$ cat src/rtl/alu_pkg.sv
// -----------------------------------------------------------------------------
// alu_pkg
// Shared types and constants for the ALU arbiter slice.
//   ALU_W       : operand / result width
//   alu_op_t    : ALU operation encoding (ADD, SUB, AND, NOT)
//   arb_state_t : arbiter sequencer states (IDLE, EXEC, RESP)
// -----------------------------------------------------------------------------
package alu_pkg;

    localparam int ALU_W = 8;

    typedef enum logic [1:0] {
        ADD = 2'd0,
        SUB = 2'd1,
        AND = 2'd2,
        NOT = 2'd3
    } alu_op_t;

    typedef enum logic [1:0] {
        IDLE = 2'd0,
        EXEC = 2'd1,
        RESP = 2'd2
    } arb_state_t;

endpackage

$ cat src/rtl/alu_arbiter_alu.sv
// -----------------------------------------------------------------------------
// ALU
// Combinational 8-bit ALU shared by the arbiter's requesters.
// Ports:
//   op_i : operation (alu_op_t)
//   a_i  : operand a
//   b_i  : operand b (ignored for NOT)
//   y_o  : result; AND/NOT are logical and return 0 or 1
// -----------------------------------------------------------------------------
module ALU
    import alu_pkg::*;
(
    input  alu_op_t          op_i,
    input  logic [ALU_W-1:0] a_i,
    input  logic [ALU_W-1:0] b_i,
    output logic [ALU_W-1:0] y_o
);

    always_comb begin
        y_o = '0;
        case (op_i)
            ADD:     y_o = a_i + b_i;
            SUB:     y_o = a_i - b_i;
            AND:     y_o = {{(ALU_W-1){1'b0}}, (|a_i) & (|b_i)};
            NOT:     y_o = {{(ALU_W-1){1'b0}}, ~(|a_i)};
            default: y_o = '0;
        endcase
    end

endmodule

$ cat src/rtl/alu_arbiter.sv
// -----------------------------------------------------------------------------
// alu_arbiter
// Two-way round-robin arbiter and sequencer in front of the shared ALU.
// One operation is in flight at a time: accept (IDLE) -> compute (EXEC) ->
// hold result until taken (RESP).
//
// State table:
//   IDLE | waiting for a request; grant and ready computed combinationally
//   EXEC | ALU driven from latched operands; result registered at end
//   RESP | rsp_valid high, result held until rsp_ready
//
// Ports:
//   clk, rst_n              : clock, asynchronous active-low reset
//   reqN_valid/reqN_ready   : request handshake for requester N (0/1)
//   reqN_op, reqN_a, reqN_b : operation and operands of requester N
//   rsp_valid/rsp_ready     : response handshake
//   rsp_id, rsp_data        : owning requester and result
//   rsp_zero, rsp_carry     : result flags, present only with ALU_ARB_FLAGS_EN
//
// Build option: define ALU_ARB_FLAGS_EN to add the zero/carry flag outputs.
// -----------------------------------------------------------------------------
module alu_arbiter
    import alu_pkg::*;
#(
    parameter int ID_W = 1
) (
    input  logic             clk,
    input  logic             rst_n,
    input  logic             req0_valid,
    output logic             req0_ready,
    input  logic [1:0]       req0_op,
    input  logic [ALU_W-1:0] req0_a,
    input  logic [ALU_W-1:0] req0_b,
    input  logic             req1_valid,
    output logic             req1_ready,
    input  logic [1:0]       req1_op,
    input  logic [ALU_W-1:0] req1_a,
    input  logic [ALU_W-1:0] req1_b,
    output logic             rsp_valid,
    input  logic             rsp_ready,
    output logic [ID_W-1:0]  rsp_id,
    output logic [ALU_W-1:0] rsp_data
`ifdef ALU_ARB_FLAGS_EN
    ,
    output logic             rsp_zero,
    output logic             rsp_carry
`endif
);

    arb_state_t       state_q, state_d;
    alu_op_t          op_q;
    logic [ALU_W-1:0] a_q, b_q;
    logic [ID_W-1:0]  id_q;
    logic [ID_W-1:0]  last_grant_q;
    logic             rsp_valid_q;
    logic [ID_W-1:0]  rsp_id_q;
    logic [ALU_W-1:0] rsp_data_q;

    logic             accept;
    logic [ID_W-1:0]  grant_id;
    logic [ALU_W-1:0] alu_y;

    always_comb begin
        state_d    = state_q;
        accept     = 1'b0;
        grant_id   = '0;
        req0_ready = 1'b0;
        req1_ready = 1'b0;
        case (state_q)
            IDLE: begin
                if (req0_valid && req1_valid) begin
                    grant_id = (last_grant_q == ID_W'(0)) ? ID_W'(1) : ID_W'(0);
                end else if (req1_valid) begin
                    grant_id = ID_W'(1);
                end
                // Ready is masked by reset so nothing is accepted while held.
                accept     = rst_n && (req0_valid || req1_valid);
                req0_ready = accept && (grant_id == ID_W'(0));
                req1_ready = accept && (grant_id == ID_W'(1));
                if (req0_valid || req1_valid) begin
                    state_d = EXEC;
                end
            end
            EXEC: state_d = RESP;
            RESP: begin
                if (rsp_valid_q && rsp_ready) begin
                    state_d = IDLE;
                end
            end
            default: state_d = IDLE;
        endcase
    end

    ALU u_alu (
        .op_i (op_q),
        .a_i  (a_q),
        .b_i  (b_q),
        .y_o  (alu_y)
    );

    always_ff @(posedge clk or negedge rst_n) begin
        if (!rst_n) begin
            state_q      <= IDLE;
            op_q         <= ADD;
            a_q          <= '0;
            b_q          <= '0;
            id_q         <= '0;
            last_grant_q <= ID_W'(1);
            rsp_valid_q  <= 1'b0;
            rsp_id_q     <= '0;
            rsp_data_q   <= '0;
        end else begin
            state_q <= state_d;
            if (accept) begin
                op_q         <= (grant_id == ID_W'(0)) ? alu_op_t'(req0_op) : alu_op_t'(req1_op);
                a_q          <= (grant_id == ID_W'(0)) ? req0_a : req1_a;
                b_q          <= (grant_id == ID_W'(0)) ? req0_b : req1_b;
                id_q         <= grant_id;
                last_grant_q <= grant_id;
            end
            if (state_q == EXEC) begin
                rsp_valid_q <= 1'b1;
                rsp_id_q    <= id_q;
                rsp_data_q  <= alu_y;
            end else if (state_q == RESP && rsp_ready) begin
                rsp_valid_q <= 1'b0;
            end
        end
    end

    assign rsp_valid = rsp_valid_q;
    assign rsp_id    = rsp_id_q;
    assign rsp_data  = rsp_data_q;

`ifdef ALU_ARB_FLAGS_EN
    logic rsp_zero_q, rsp_carry_q;
    logic carry_c;

    always_comb begin
        carry_c = 1'b0;
        case (op_q)
            ADD:     carry_c = ({1'b0, a_q} + {1'b0, b_q}) > {1'b0, {ALU_W{1'b1}}};
            SUB:     carry_c = (a_q < b_q);
            default: carry_c = 1'b0;
        endcase
    end

    always_ff @(posedge clk or negedge rst_n) begin
        if (!rst_n) begin
            rsp_zero_q  <= 1'b0;
            rsp_carry_q <= 1'b0;
        end else if (state_q == EXEC) begin
            rsp_zero_q  <= (alu_y == '0);
            rsp_carry_q <= carry_c;
        end
    end

    assign rsp_zero  = rsp_zero_q;
    assign rsp_carry = rsp_carry_q;
`endif

endmodule

$ cat config.mk
export PLATFORM = asap7
export DESIGN_NAME = alu_arbiter
export DESIGN_NICKNAME = d
export VERILOG_FILES = /design/src/rtl/alu_pkg.sv /design/src/rtl/alu_arbiter_alu.sv /design/src/rtl/alu_arbiter.sv
export SDC_FILE = /design/constraint.sdc
export NUM_CORES = 1
export LEC_CHECK = 0
export BUFFER_PORTS_ARGS = -buffer_cell BUFx2_ASAP7_75t_R
export CAP_MARGIN = 10
export CORE_MARGIN = 0.75
export CORE_UTILIZATION = 50
export CORNER = BC
export DETAILED_ROUTE_END_ITERATION = 10
export GPL_TIMING_DRIVEN = 0
export PLACE_DENSITY_LB_ADDON = 0.08
export SYNTH_ARGS = -nofsm -noshare
export SYNTH_HDL_FRONTEND = slang
export SYNTH_SLANG_ARGS = --single-unit
$ cat constraint.sdc
# times in ps, capacitances in fF
create_clock -name clk -period 425 [get_ports clk]
set_clock_uncertainty 5 [all_clocks]
set_input_delay 63.75 -clock clk [delete_from_list [all_inputs] [get_ports clk]]
set_output_delay 63.75 -clock clk [all_outputs]
set_load 0.5 [all_outputs]
==> impl_metrics.csv, run 1 <==
group,metric,value,unit
clock_tree,postCtsResizedCells,0,
cells_and_area,layout_common_cells,"72 x BUFx2, 45 x INVx1, 32 x DFFASRHQNx1, 32 x TIEHIx1, 24 x NAND2x1",
grt,grt_use_m2,18.5,%
run_status,status,"finished, final reports clean",
worst_hold_path,holdCritStartpoint,"rsp_data[2]$_DFFE_PN0P_",
floorplan,pin_count,53,
pwr,power_frac_seq,27.3,%
timing,fin_crit_sh,77.1,%
pwr,leakage,0.0212,uW
timing,rsz0062_at_grt,"no",
synth,synth.distinct_cells,38,
worst_setup_path,crit_type,"flop to flop",
cells_and_area,n_fill_cell,390,
floorplan,die_h,9.59,um
synth,syn_inst,245,
timing,setup_viol,0,
grt,grt_max_degree,35,
clock_tree,cts_buffer_depth,2,
worst_setup_path,critPathMaxStageDelay,55,ps
route,drc_errors,0,
placement,portBuffers,52,
route,wirelength,546,um
timing,tns,0,ps
clock_tree,tritoncts,"built",
pwr,power,885,uW
synth,ys_warn_count,1,
grt,m4_usage,2.38,%
synth,async_reset_ff_share,100,%
synth,yosysSeqAreaShare,37.0,%
cells_and_area,final_common_cell,"BUFx2",
pwr,p_switching,361,uW
worst_setup_path,slowest_stage,"DFFASRHQNx1",
synth,netlist_area,32.7,um^2
placement,gp_congestion,0.562,
worst_setup_path,cp.arrival,345,ps
grt,grt_pass1_wl,957,um
synth,yosys_register_bits,32,
worst_setup_path,regToRegSetupSlack,97,ps
worst_setup_path,path_cells,"BUFx2 -> AO21x1 -> XOR2x2 -> FAx1 -> FAx1 -> AO32x1 -> AO31x2 -> MAJx2 -> MAJx2 -> XNOR2x1 -> OAI22x1",
cells_and_area,drive_above_1_share,39.7,%
route,viasPerCell,5.91,
grt,busiest_layer,"M2",
floorplan,fp.dieW,9.59,um
worst_hold_path,holdCritPathClass,"flop to flop",
worst_hold_path,holdPathEnd,"rsp_data[2]$_DFFE_PN0P_",
floorplan,num_rows,29,
floorplan,fp.coreArea,63.0,um^2
cells_and_area,nNetsFinal,378,
synth,ys.flop_type,"DFFASRHQNx1",
worst_setup_path,r2r_end,"rsp_data[7]$_DFFE_PN0P_",
timing,fmax,3050,MHz
route,detail-route-antenna-nets,0,
pwr,vdd_drop_max,3920,uV
clock_tree,clk_latency,37,ps
worst_setup_path,path_delay_family,"adder cells",
grt,grt_overflow_total,0,
route,dr.pass1.iters,2,
pwr,combPwrFrac,64.8,%
clock_tree,ctsHoldBuffers,0,
cells_and_area,n_antenna_cell,0,
pwr,p_sw_share,40.8,%
clock_tree,clkSinkCount,32,
pwr,p_int,524,uW
job,cap_violations,0,
timing,hold_viol,0,
worst_setup_path,r2r-start,"op_q[1]$_DFFE_PN0P_",
clock_tree,cts_setup_buffers,0,
worst_setup_path,cp.required,442,ps
route,drt-initial-drc-count,41,
grt,grt_pass1_vias,2281,
worst_hold_path,min_path_cells,1,
clock_tree,root_buffer,"BUFx2",
synth,avgSynthCellArea,0.134,um^2
cells_and_area,multi_input_area,17.2,um^2
clock_tree,cts_made_buffers,5,
cells_and_area,syn_to_final_growth,22.9,%
cells_and_area,final_util,63.9,%
worst_setup_path,ff2ff_path_depth,11,
clock_tree,h-tree-depth,2,
worst_setup_path,cp-end-kind,"flop",
route,num_vias,2324,
timing,slew-limit-headroom,66.1,%
cells_and_area,regArea,12.1,um^2
grt,grt_usage,8.17,%
timing,worst_pin_slew,108,ps
worst_setup_path,worst-path-buf-inv,1,
timing,finalMaxSlewViolations,0,
placement,placed_cell_area,39.6,um^2
pwr,clockPowerShare,7.9,%
clock_tree,clk_pin_slew,21,ps
cells_and_area,final_cell_area,40.3,um^2
floorplan,start_util,52.0,%
placement,hpwl,467,um
grt,m3_usage,16.5,%
floorplan,dieArea,92.0,um^2
timing,fin_crit,328,ps
worst_setup_path,crit_fanout,10,
route,routedWlPerCell,1.39,um
pwr,power_density,22000,nW/um^2
worst_setup_path,start_kind,"flop",
logic make-up (layout without fill, tap and decap cells):
| logic type | count (synthesis) | count (layout) | share of synthesized area [%] |
|---|---|---|---|
| DFF | 32 | 32 | 37.0 |
| other | 1 | 32 | 0.134 |
| AOI/OAI and AO/OA | 72 | 72 | 26.3 |
| adders and majority gates | 6 | 6 | 2.85 |
| xor gates and xnor gates | 14 | 14 | 6.99 |
| buffers and inverters | 62 | 121 | 10.2 |
| and+or+nand+nor | 58 | 58 | 16.5 |
worst max path at each step:
stage                         from                      end  cells past startpoint
3_5_place_dp   op_q[1]$_DFFE_PN0P_  rsp_data[7]$_DFFE_PN0P_                     11
4_1_cts        op_q[1]$_DFFE_PN0P_  rsp_data[7]$_DFFE_PN0P_                     11
2_1_floorplan  op_q[1]$_DFFE_PN0P_  rsp_data[7]$_DFFE_PN0P_                     11
6_report       op_q[1]$_DFFE_PN0P_  rsp_data[7]$_DFFE_PN0P_                     11
3_3_place_gp   op_q[1]$_DFFE_PN0P_  rsp_data[7]$_DFFE_PN0P_                     11
5_1_grt        op_q[1]$_DFFE_PN0P_  rsp_data[7]$_DFFE_PN0P_                     11
metal layers:
layer  part of all wire, %  up-vias  wire length [um]
M1                       -      958                 -
M2                      39     1229               212
M3                      51      118               276
M4                     7.3       19                40
M5                     3.1        0                17
M6                       0        0                 0
M7                       0        -                 0
Yosys cell counts (2+ instances only):
cell type    number  area, um^2
INVx1            45        1.97
DFFASRHQNx1      32        12.1
NAND2x1          24        2.10
OA211x2          22        2.57
AOI21x1          19        2.22
BUFx2            14        1.02
AND2x2            7       0.612
XNOR2x2           7        1.12
AND3x1            6       0.525
AO21x1            6       0.525
OA21x2            5       0.510
OAI21x1           5       0.583
MAJx2             4       0.525
OAI22x1           4       0.583
OR2x2             4       0.350
OR3x1             4       0.350
XOR2x2            4       0.642
AND4x1            3       0.306
AO32x1            3       0.350
AND5x1            2       0.233
AOI211x1          2       0.350
AOI22x1           2       0.292
FAx1              2       0.408
NAND3x1           2       0.321
NOR2x1            2       0.175
OR4x1             2       0.204
XOR2x1            2       0.350
flip-flops by register name, indices dropped and copies added (netlist names):
register / count
b_q: 8
a_q: 8
id_q: 1
last_grant_q: 1
rsp_id: 1
rsp_data: 8
op_q: 2
state_q: 2
rsp_valid: 1
through the flow:
| stage | worst slack [ps] | cells | hold WS (ps) |
|---|---|---|---|
| after floorplan | 115 | 276 | 31.5 |
| after global placement | 102 | 386 | 32.8 |
| after detailed placement | 102 | 386 | 33.2 |
| after CTS | 97.7 | 393 | 33.2 |
| after global routing | 84.4 | 393 | 34.0 |
| final | 97.2 | 393 | 32.8 |
cell type report:
cell class,count,area share [%]
Buffer,17,3.40
Clock buffer,7,1.67
Inverter,45,4.89
Multi-Input combinational cell,150,42.8
Sequential cell,32,30.1
Tap cell,58,4.20
Tie cell,32,3.48
Timing Repair Buffer,52,9.42
power groups by stage:
stage                     clock network (uW)  registers [uW]  logic [uW]
after floorplan                            0             237         518
after global placement                     0             244         570
after detailed placement                   0             246         576
after CTS                               70.7             242         576
after global routing                    73.6             246         604
final                                   70.0             241         574
worst reg2reg max path: cells and delay by family (launching register included):
| kind | cells | stage delay (ps) |
|---|---|---|
| adder cells (fa/ha/maj) | 4 | 104 |
| AO/OA/AOI/OAI | 4 | 81 |
| flip-flops | 1 | 55 |
| XOR/XNOR | 2 | 38 |
| buffers and inverters | 1 | 31 |
(Power assumes the default switching activity.)
==> inputs of run 2 (changes only) <==
clock period = 290 ps   (was 425 ps; I/O delays follow)
==> impl_metrics.csv, run 2 (same netlist as run 1, synthesis figures left out) <==
group,metric,value,unit
route,dr.pass1.iters,3,
job,cap_violations,0,
worst_setup_path,r2r-start,"b_q[0]$_DFFE_PN0P_",
timing,hold_viol,0,
placement,gp_congestion,0.564,
route,drt-initial-drc-count,25,
clock_tree,h-tree-depth,2,
placement,hpwl,453,um
clock_tree,tritoncts,"built",
clock_tree,clk_latency,36,ps
timing,slew-limit-headroom,66.2,%
worst_setup_path,ff2ff_path_depth,11,
worst_setup_path,endpoint,"rsp_data[7]$_DFFE_PN0P_",
pwr,power_density,32800,nW/um^2
timing,fin_crit,287,ps
cells_and_area,final_cell_area,41.1,um^2
route,detail-route-antenna-nets,0,
cells_and_area,drive_above_1_share,41.7,%
floorplan,start_util,52.0,%
run_status,status,"finished, final reports clean",
route,viasPerCell,5.81,
pwr,p_int,810,uW
cells_and_area,n_fill_cell,392,
timing,fin_ws,2.75,ps
timing,fmax,3480,MHz
grt,grt_pass1_wl,946,um
route,drc_errors,0,
grt,grt_pass1_vias,2287,
timing,finalMaxSlewViolations,0,
grt,grt_overflow_total,0,
pwr,combPwrFrac,66.5,%
pwr,vdd_drop_max,5860,uV
floorplan,dieArea,92.0,um^2
placement,placed_cell_area,39.6,um^2
pwr,leakage,0.0219,uW
timing,worst_pin_slew,108,ps
floorplan,pin_count,53,
timing,setup_viol,0,
cells_and_area,regArea,12.1,um^2
clock_tree,cts_made_buffers,5,
route,routedWlPerCell,1.33,um
worst_setup_path,cp.arrival,305,ps
pwr,clockPowerShare,7.7,%
placement,dp_slack,-21.0,ps
placement,portBuffers,52,
pwr,p_sw_share,39.9,%
worst_setup_path,cp-end-kind,"flop",
cells_and_area,final_common_cell,"BUFx2",
floorplan,fp.dieW,9.59,um
clock_tree,clkSinkCount,32,
worst_setup_path,crit_fanout,7,
timing,rsz0062_at_grt,"yes",
grt,grt_usage,7.95,%
cells_and_area,nNetsFinal,386,
cells_and_area,n_antenna_cell,0,
worst_setup_path,crit_start,"b_q[0]$_DFFE_PN0P_",
worst_setup_path,cp.required,308,ps
worst_hold_path,holdCritPathClass,"input pin to async pin",
floorplan,num_rows,29,
cells_and_area,syn_to_final_growth,25.4,%
cells_and_area,multi_input_area,17.3,um^2
cells_and_area,layout_common_cells,"71 x BUFx2, 44 x INVx1, 32 x DFFASRHQNx1, 32 x TIEHIx1, 23 x NAND2x1",
floorplan,die_h,9.59,um
clock_tree,cts_buffer_depth,2,
worst_setup_path,start_kind,"flop",
floorplan,fp.coreArea,63.0,um^2
route,num_vias,2331,
pwr,power_frac_seq,25.9,%
pwr,p_switching,538,uW
clock_tree,clk_pin_slew,21,ps
timing,fin_crit_sh,99.1,%
grt,grt_max_degree,35,
clock_tree,root_buffer,"BUFx2",
worst_setup_path,crit_type,"flop to flop",
worst_setup_path,r2r_end,"rsp_data[7]$_DFFE_PN0P_",
worst_setup_path,regToRegSetupSlack,3,ps
clock_tree,ctsHoldBuffers,0,
route,wirelength,532,um
run 2: how the worst min path moves through the flow:
| stage | start | to |
|---|---|---|
| global route | rst_n | b_q[0]$_DFFE_PN0P_ |
| detailed placement | rsp_data[2]$_DFFE_PN0P_ | rsp_data[2]$_DFFE_PN0P_ |
| finish | rst_n | b_q[0]$_DFFE_PN0P_ |
| floorplan | rst_n | last_grant_q$_DFFE_PN1P_ |
| CTS | rst_n | b_q[0]$_DFFE_PN0P_ |
| global placement | rsp_data[1]$_DFFE_PN0P_ | rsp_data[1]$_DFFE_PN0P_ |
run 2: through the flow:
| step | util [%] | TNS [ps] | std cells | hold WS, ps | total power (uW) |
|---|---|---|---|---|---|
| 2_1_floorplan | - | -6.56 | 276 | 12.7 | 1110 |
| 3_3_place_gp | 62.9 | -18.5 | 386 | 32.9 | 1200 |
| 3_5_place_dp | 62.9 | -21.0 | 386 | 33.2 | 1200 |
| 4_1_cts | 64.7 | -6.81 | 398 | 18.9 | 1340 |
| 5_1_grt | 65.2 | -7.55 | 401 | 17.4 | 1410 |
| 6_report | 65.2 | 0 | 401 | 17.6 | 1350 |
run 2: routing by layer:
layer | track usage [%] | routed length [um]
M2 | 17.6 | 209
M6 | 0 | 0
M4 | 2.42 | 39
M7 | 0 | 0
M5 | 2.48 | 13
M3 | 16.3 | 269
run 2: repair_timing:
item	4_1_cts	5_1_grt
pin swaps	5	5
resized for setup	0	3
setup endpoints to repair	1	3
setup buffers	5	4
run 2: power by group through the flow:
stage | Clock [uW] | Sequential, uW | Combinational [uW]
floorplan | 0 | 347 | 761
global placement | 0 | 358 | 837
detailed placement | 0 | 359 | 845
CTS | 104 | 349 | 882
global route | 109 | 356 | 941
finish | 103 | 349 | 896
run 2: layout make-up:
type	count	area share (%)
clock buffer	7	1.63
tap	58	4.12
multi-input combinational	150	42.1
buffer	16	3.23
sequential	32	29.5
inverter	45	4.83
timing repair buffer	61	11.1
tie	32	3.41
run 2: worst max-delay path, cell delays in order, from the launching register on:
cell and delay (ps):
DFFASRHQNx1 44, BUFx6f 17, AO21x1 17, XOR2x2 21, FAx1 25, FAx1 27, AO32x1 32, AO31x2 16
MAJx2 20, MAJx2 21, XNOR2x1 16, OAI22x1 10
==> inputs of run 3 (changes only) <==
BUFFER_PORTS_ARGS = default   (was -buffer_cell BUFx2_ASAP7_75t_R)
DONT_BUFFER_PORTS = 1   (was default)
SYNTH_HIERARCHICAL = 1   (was default)
SYNTH_MINIMUM_KEEP_SIZE = 0   (was default)
==> impl_metrics.csv, run 3 <==
group,metric,value,unit
worst_setup_path,slowest_stage,"DFFASRHQNx1",
pwr,clockPowerShare,6.9,%
timing,tns,-32.4,ps
run_status,status,"finished with violations",
synth,async_reset_ff_share,100,%
grt,grt_overflow_total,0,
pwr,power_density,38900,nW/um^2
grt,grt_use_m2,16.6,%
grt,m4_usage,4.03,%
timing,finalMaxSlewViolations,0,
route,detail-route-antenna-nets,0,
floorplan,die_h,9.78,um
timing,fin_crit,310,ps
placement,portBuffers,0,
synth,syn_inst,258,
job,cap_violations,0,
cells_and_area,nNetsFinal,346,
cells_and_area,syn_to_final_growth,13.2,%
route,drt-initial-drc-count,54,
worst_hold_path,holdPathEnd,"rsp_valid$_DFFE_PN0P_",
floorplan,dieArea,95.7,um^2
pwr,vdd_drop_max,6880,uV
synth,ys_warn_count,33,
timing,worst_pin_slew,111,ps
floorplan,num_rows,30,
synth,yosysMostFrequentCell,"INVx1",
pwr,p_switching,601,uW
floorplan,fp.coreArea,66.9,um^2
run_status,violations,"setup timing",
synth,netlist_area,34.3,um^2
grt,grt_pass1_wl,1.02,mm
pwr,p_int,911,uW
floorplan,pin_count,53,
timing,hold_viol,0,
grt,grt_max_degree,33,
cells_and_area,final_util,58.0,%
worst_setup_path,path_delay_family,"simple AND/OR/NAND/NOR gates",
timing,fin_ws,-19.5,ps
route,drc_errors,0,
worst_setup_path,start_kind,"flop",
synth,yosysSeqAreaShare,35.4,%
worst_setup_path,critPathMaxStageDelay,45,ps
worst_setup_path,cp.arrival,330,ps
timing,setup_viol,2,
cells_and_area,n_fill_cell,380,
synth,yosys_register_bits,32,
worst_setup_path,r2r-start,"op_q[1]$_DFFE_PN0P_",
synth,synth.top_cell.area_share,35.4,%
worst_setup_path,crit_start,"op_q[1]$_DFFE_PN0P_",
route,viasPerCell,6.67,
worst_setup_path,worst-path-buf-inv,3,
route,dr.pass1.iters,4,
grt,grt_pass1_vias,2333,
synth,synth.top_cells.by_count,"45 x INVx1, 32 x DFFASRHQNx1, 22 x OA21x2",
grt,m3_usage,17.1,%
worst_setup_path,cp.required,310,ps
timing,fmax,3230,MHz
synth,synth_top_cell_by_area,"DFFASRHQNx1",
placement,hpwl,487,um
clock_tree,clk_pin_slew,23,ps
floorplan,start_util,51.3,%
worst_setup_path,cp-end-kind,"flop",
worst_setup_path,r2r_end,"rsp_data[7]$_DFFE_PN0P_",
pwr,leakage,0.0196,uW
pwr,p_sw_share,39.7,%
worst_setup_path,crit_fanout,3,
worst_setup_path,regToRegSetupSlack,-20,ps
worst_setup_path,crit_type,"flop to flop",
clock_tree,h-tree-depth,2,
worst_hold_path,min_path_cells,2,
grt,busiest_layer,"M3",
synth,synth_area_leaders,"DFFASRHQNx1 35%, AO221x1 8.9%, OA21x2 6.5%",
pwr,power,1510,uW
pwr,power_frac_seq,20.8,%
route,num_vias,2427,
clock_tree,cts_made_buffers,5,
floorplan,fp.dieW,9.78,um
synth,synth.distinct_cells,36,
synth,avgSynthCellArea,0.133,um^2
pwr,combPwrFrac,72.4,%
timing,fin_crit_sh,107,%
worst_hold_path,holdCritPathClass,"input pin to flop",
clock_tree,root_buffer,"BUFx2",
synth,ys.flop_type,"DFFASRHQNx1",
clock_tree,clk_latency,38,ps
cells_and_area,final_common_cell,"INVx1",
clock_tree,cts_buffer_depth,2,
cells_and_area,layout_common_cells,"42 x INVx1, 32 x DFFASRHQNx1, 32 x TIEHIx1, 22 x OA21x2",
worst_setup_path,ff2ff_path_depth,15,
route,wirelength,633,um
cells_and_area,drive_above_1_share,32.2,%
timing,slew-limit-headroom,65.3,%
worst_hold_path,holdCritStartpoint,"rsp_ready",
worst_setup_path,path_cells,"INVx2 -> INVx6 -> NAND2x2 -> NAND2x1 -> XNOR2x2 -> FAx1 -> FAx1 -> INVx1 -> OR2x2 -> AND2x2 -> AO21x1 -> AO32x1 -> XNOR2x1 -> AND2x4 -> AO21x1",
route,routedWlPerCell,1.74,um
clock_tree,tritoncts,"built",
placement,gp_congestion,0.559,
cells_and_area,n_antenna_cell,0,
timing,rsz0062_at_grt,"yes",
grt,grt_usage,8.28,%
clock_tree,clkSinkCount,32,
run 3: timing repair:
action	CTS	global route
pin swaps	6	6
hold buffers	1	0
setup buffers	7	1
endpoints found under the setup margin	3	3
endpoints found under the hold margin	32	0
gates resized for setup	3	2
run 3: layout make-up:
type / count / area [um^2] / share of cell area, %
plain buffers: 16 / 1.52 / 3.90
inverters: 45 / 2.07 / 5.33
repair buffers: 9 / 0.773 / 1.99
tie cells: 32 / 1.40 / 3.60
multi-input cells: 162 / 18.5 / 47.6
flip-flops and latches: 32 / 12.1 / 31.2
clock inverters: 1 / 0.0875 / 0.225
well taps: 60 / 1.75 / 4.50
clock buffers: 7 / 0.612 / 1.58
run 3: per-stage QoR:
stage | setup WS [ps] | instance area (um^2) | cells | hold WS, ps
finish | -19.5 | 38.8 | 364 | 5.62
global route | -28.9 | 38.8 | 364 | 3.29
CTS | -35.6 | 38.9 | 364 | 4.97
detailed placement | -51.5 | 37.6 | 349 | 19.9
global placement | -50.8 | 37.6 | 349 | 19.8
floorplan | -34.5 | 35.8 | 289 | 12.7
run 3: worst max path at each step:
stage / cells after the start / endpoint / slack [ps]
after floorplan: 17 / rsp_data[7]$_DFFE_PN0P_ / -34
after global placement: 17 / rsp_data[7]$_DFFE_PN0P_ / -51
after detailed placement: 17 / rsp_data[7]$_DFFE_PN0P_ / -52
after CTS: 16 / rsp_data[7]$_DFFE_PN0P_ / -36
after global routing: 15 / rsp_data[7]$_DFFE_PN0P_ / -29
final: 15 / rsp_data[7]$_DFFE_PN0P_ / -20
run 3: power groups by stage:
stage	Combinational [uW]	Clock [uW]	Sequential, uW
after floorplan	970	0	315
after global placement	1040	0	318
after detailed placement	1050	0	318
after CTS	1090	106	313
after global routing	1140	110	318
final	1090	104	314
run 3: cell families (layout without fill, tap and decap cells):
kind of cell,after synthesis,count (layout),share of synthesized area (%)
XOR/XNOR,15,15,7.10
AND/OR/NAND/NOR,61,61,16.7
AO/OA/AOI/OAI,84,84,28.8
adder cells (fa/ha/maj),2,2,1.19
other,1,32,0.127
flip-flops,32,32,35.4
buffers and inverters,63,78,10.8
run 3: routing by layer:
metal  routed length, um  vias to the layer above  share of wire (%)
M7                     0                        -                  0
M6                     0                        0                  0
M5                    26                        0                4.1
M4                    62                       34                9.8
M3                   317                      110                 50
M2                   227                     1336                 36
M1                     -                      947                  -
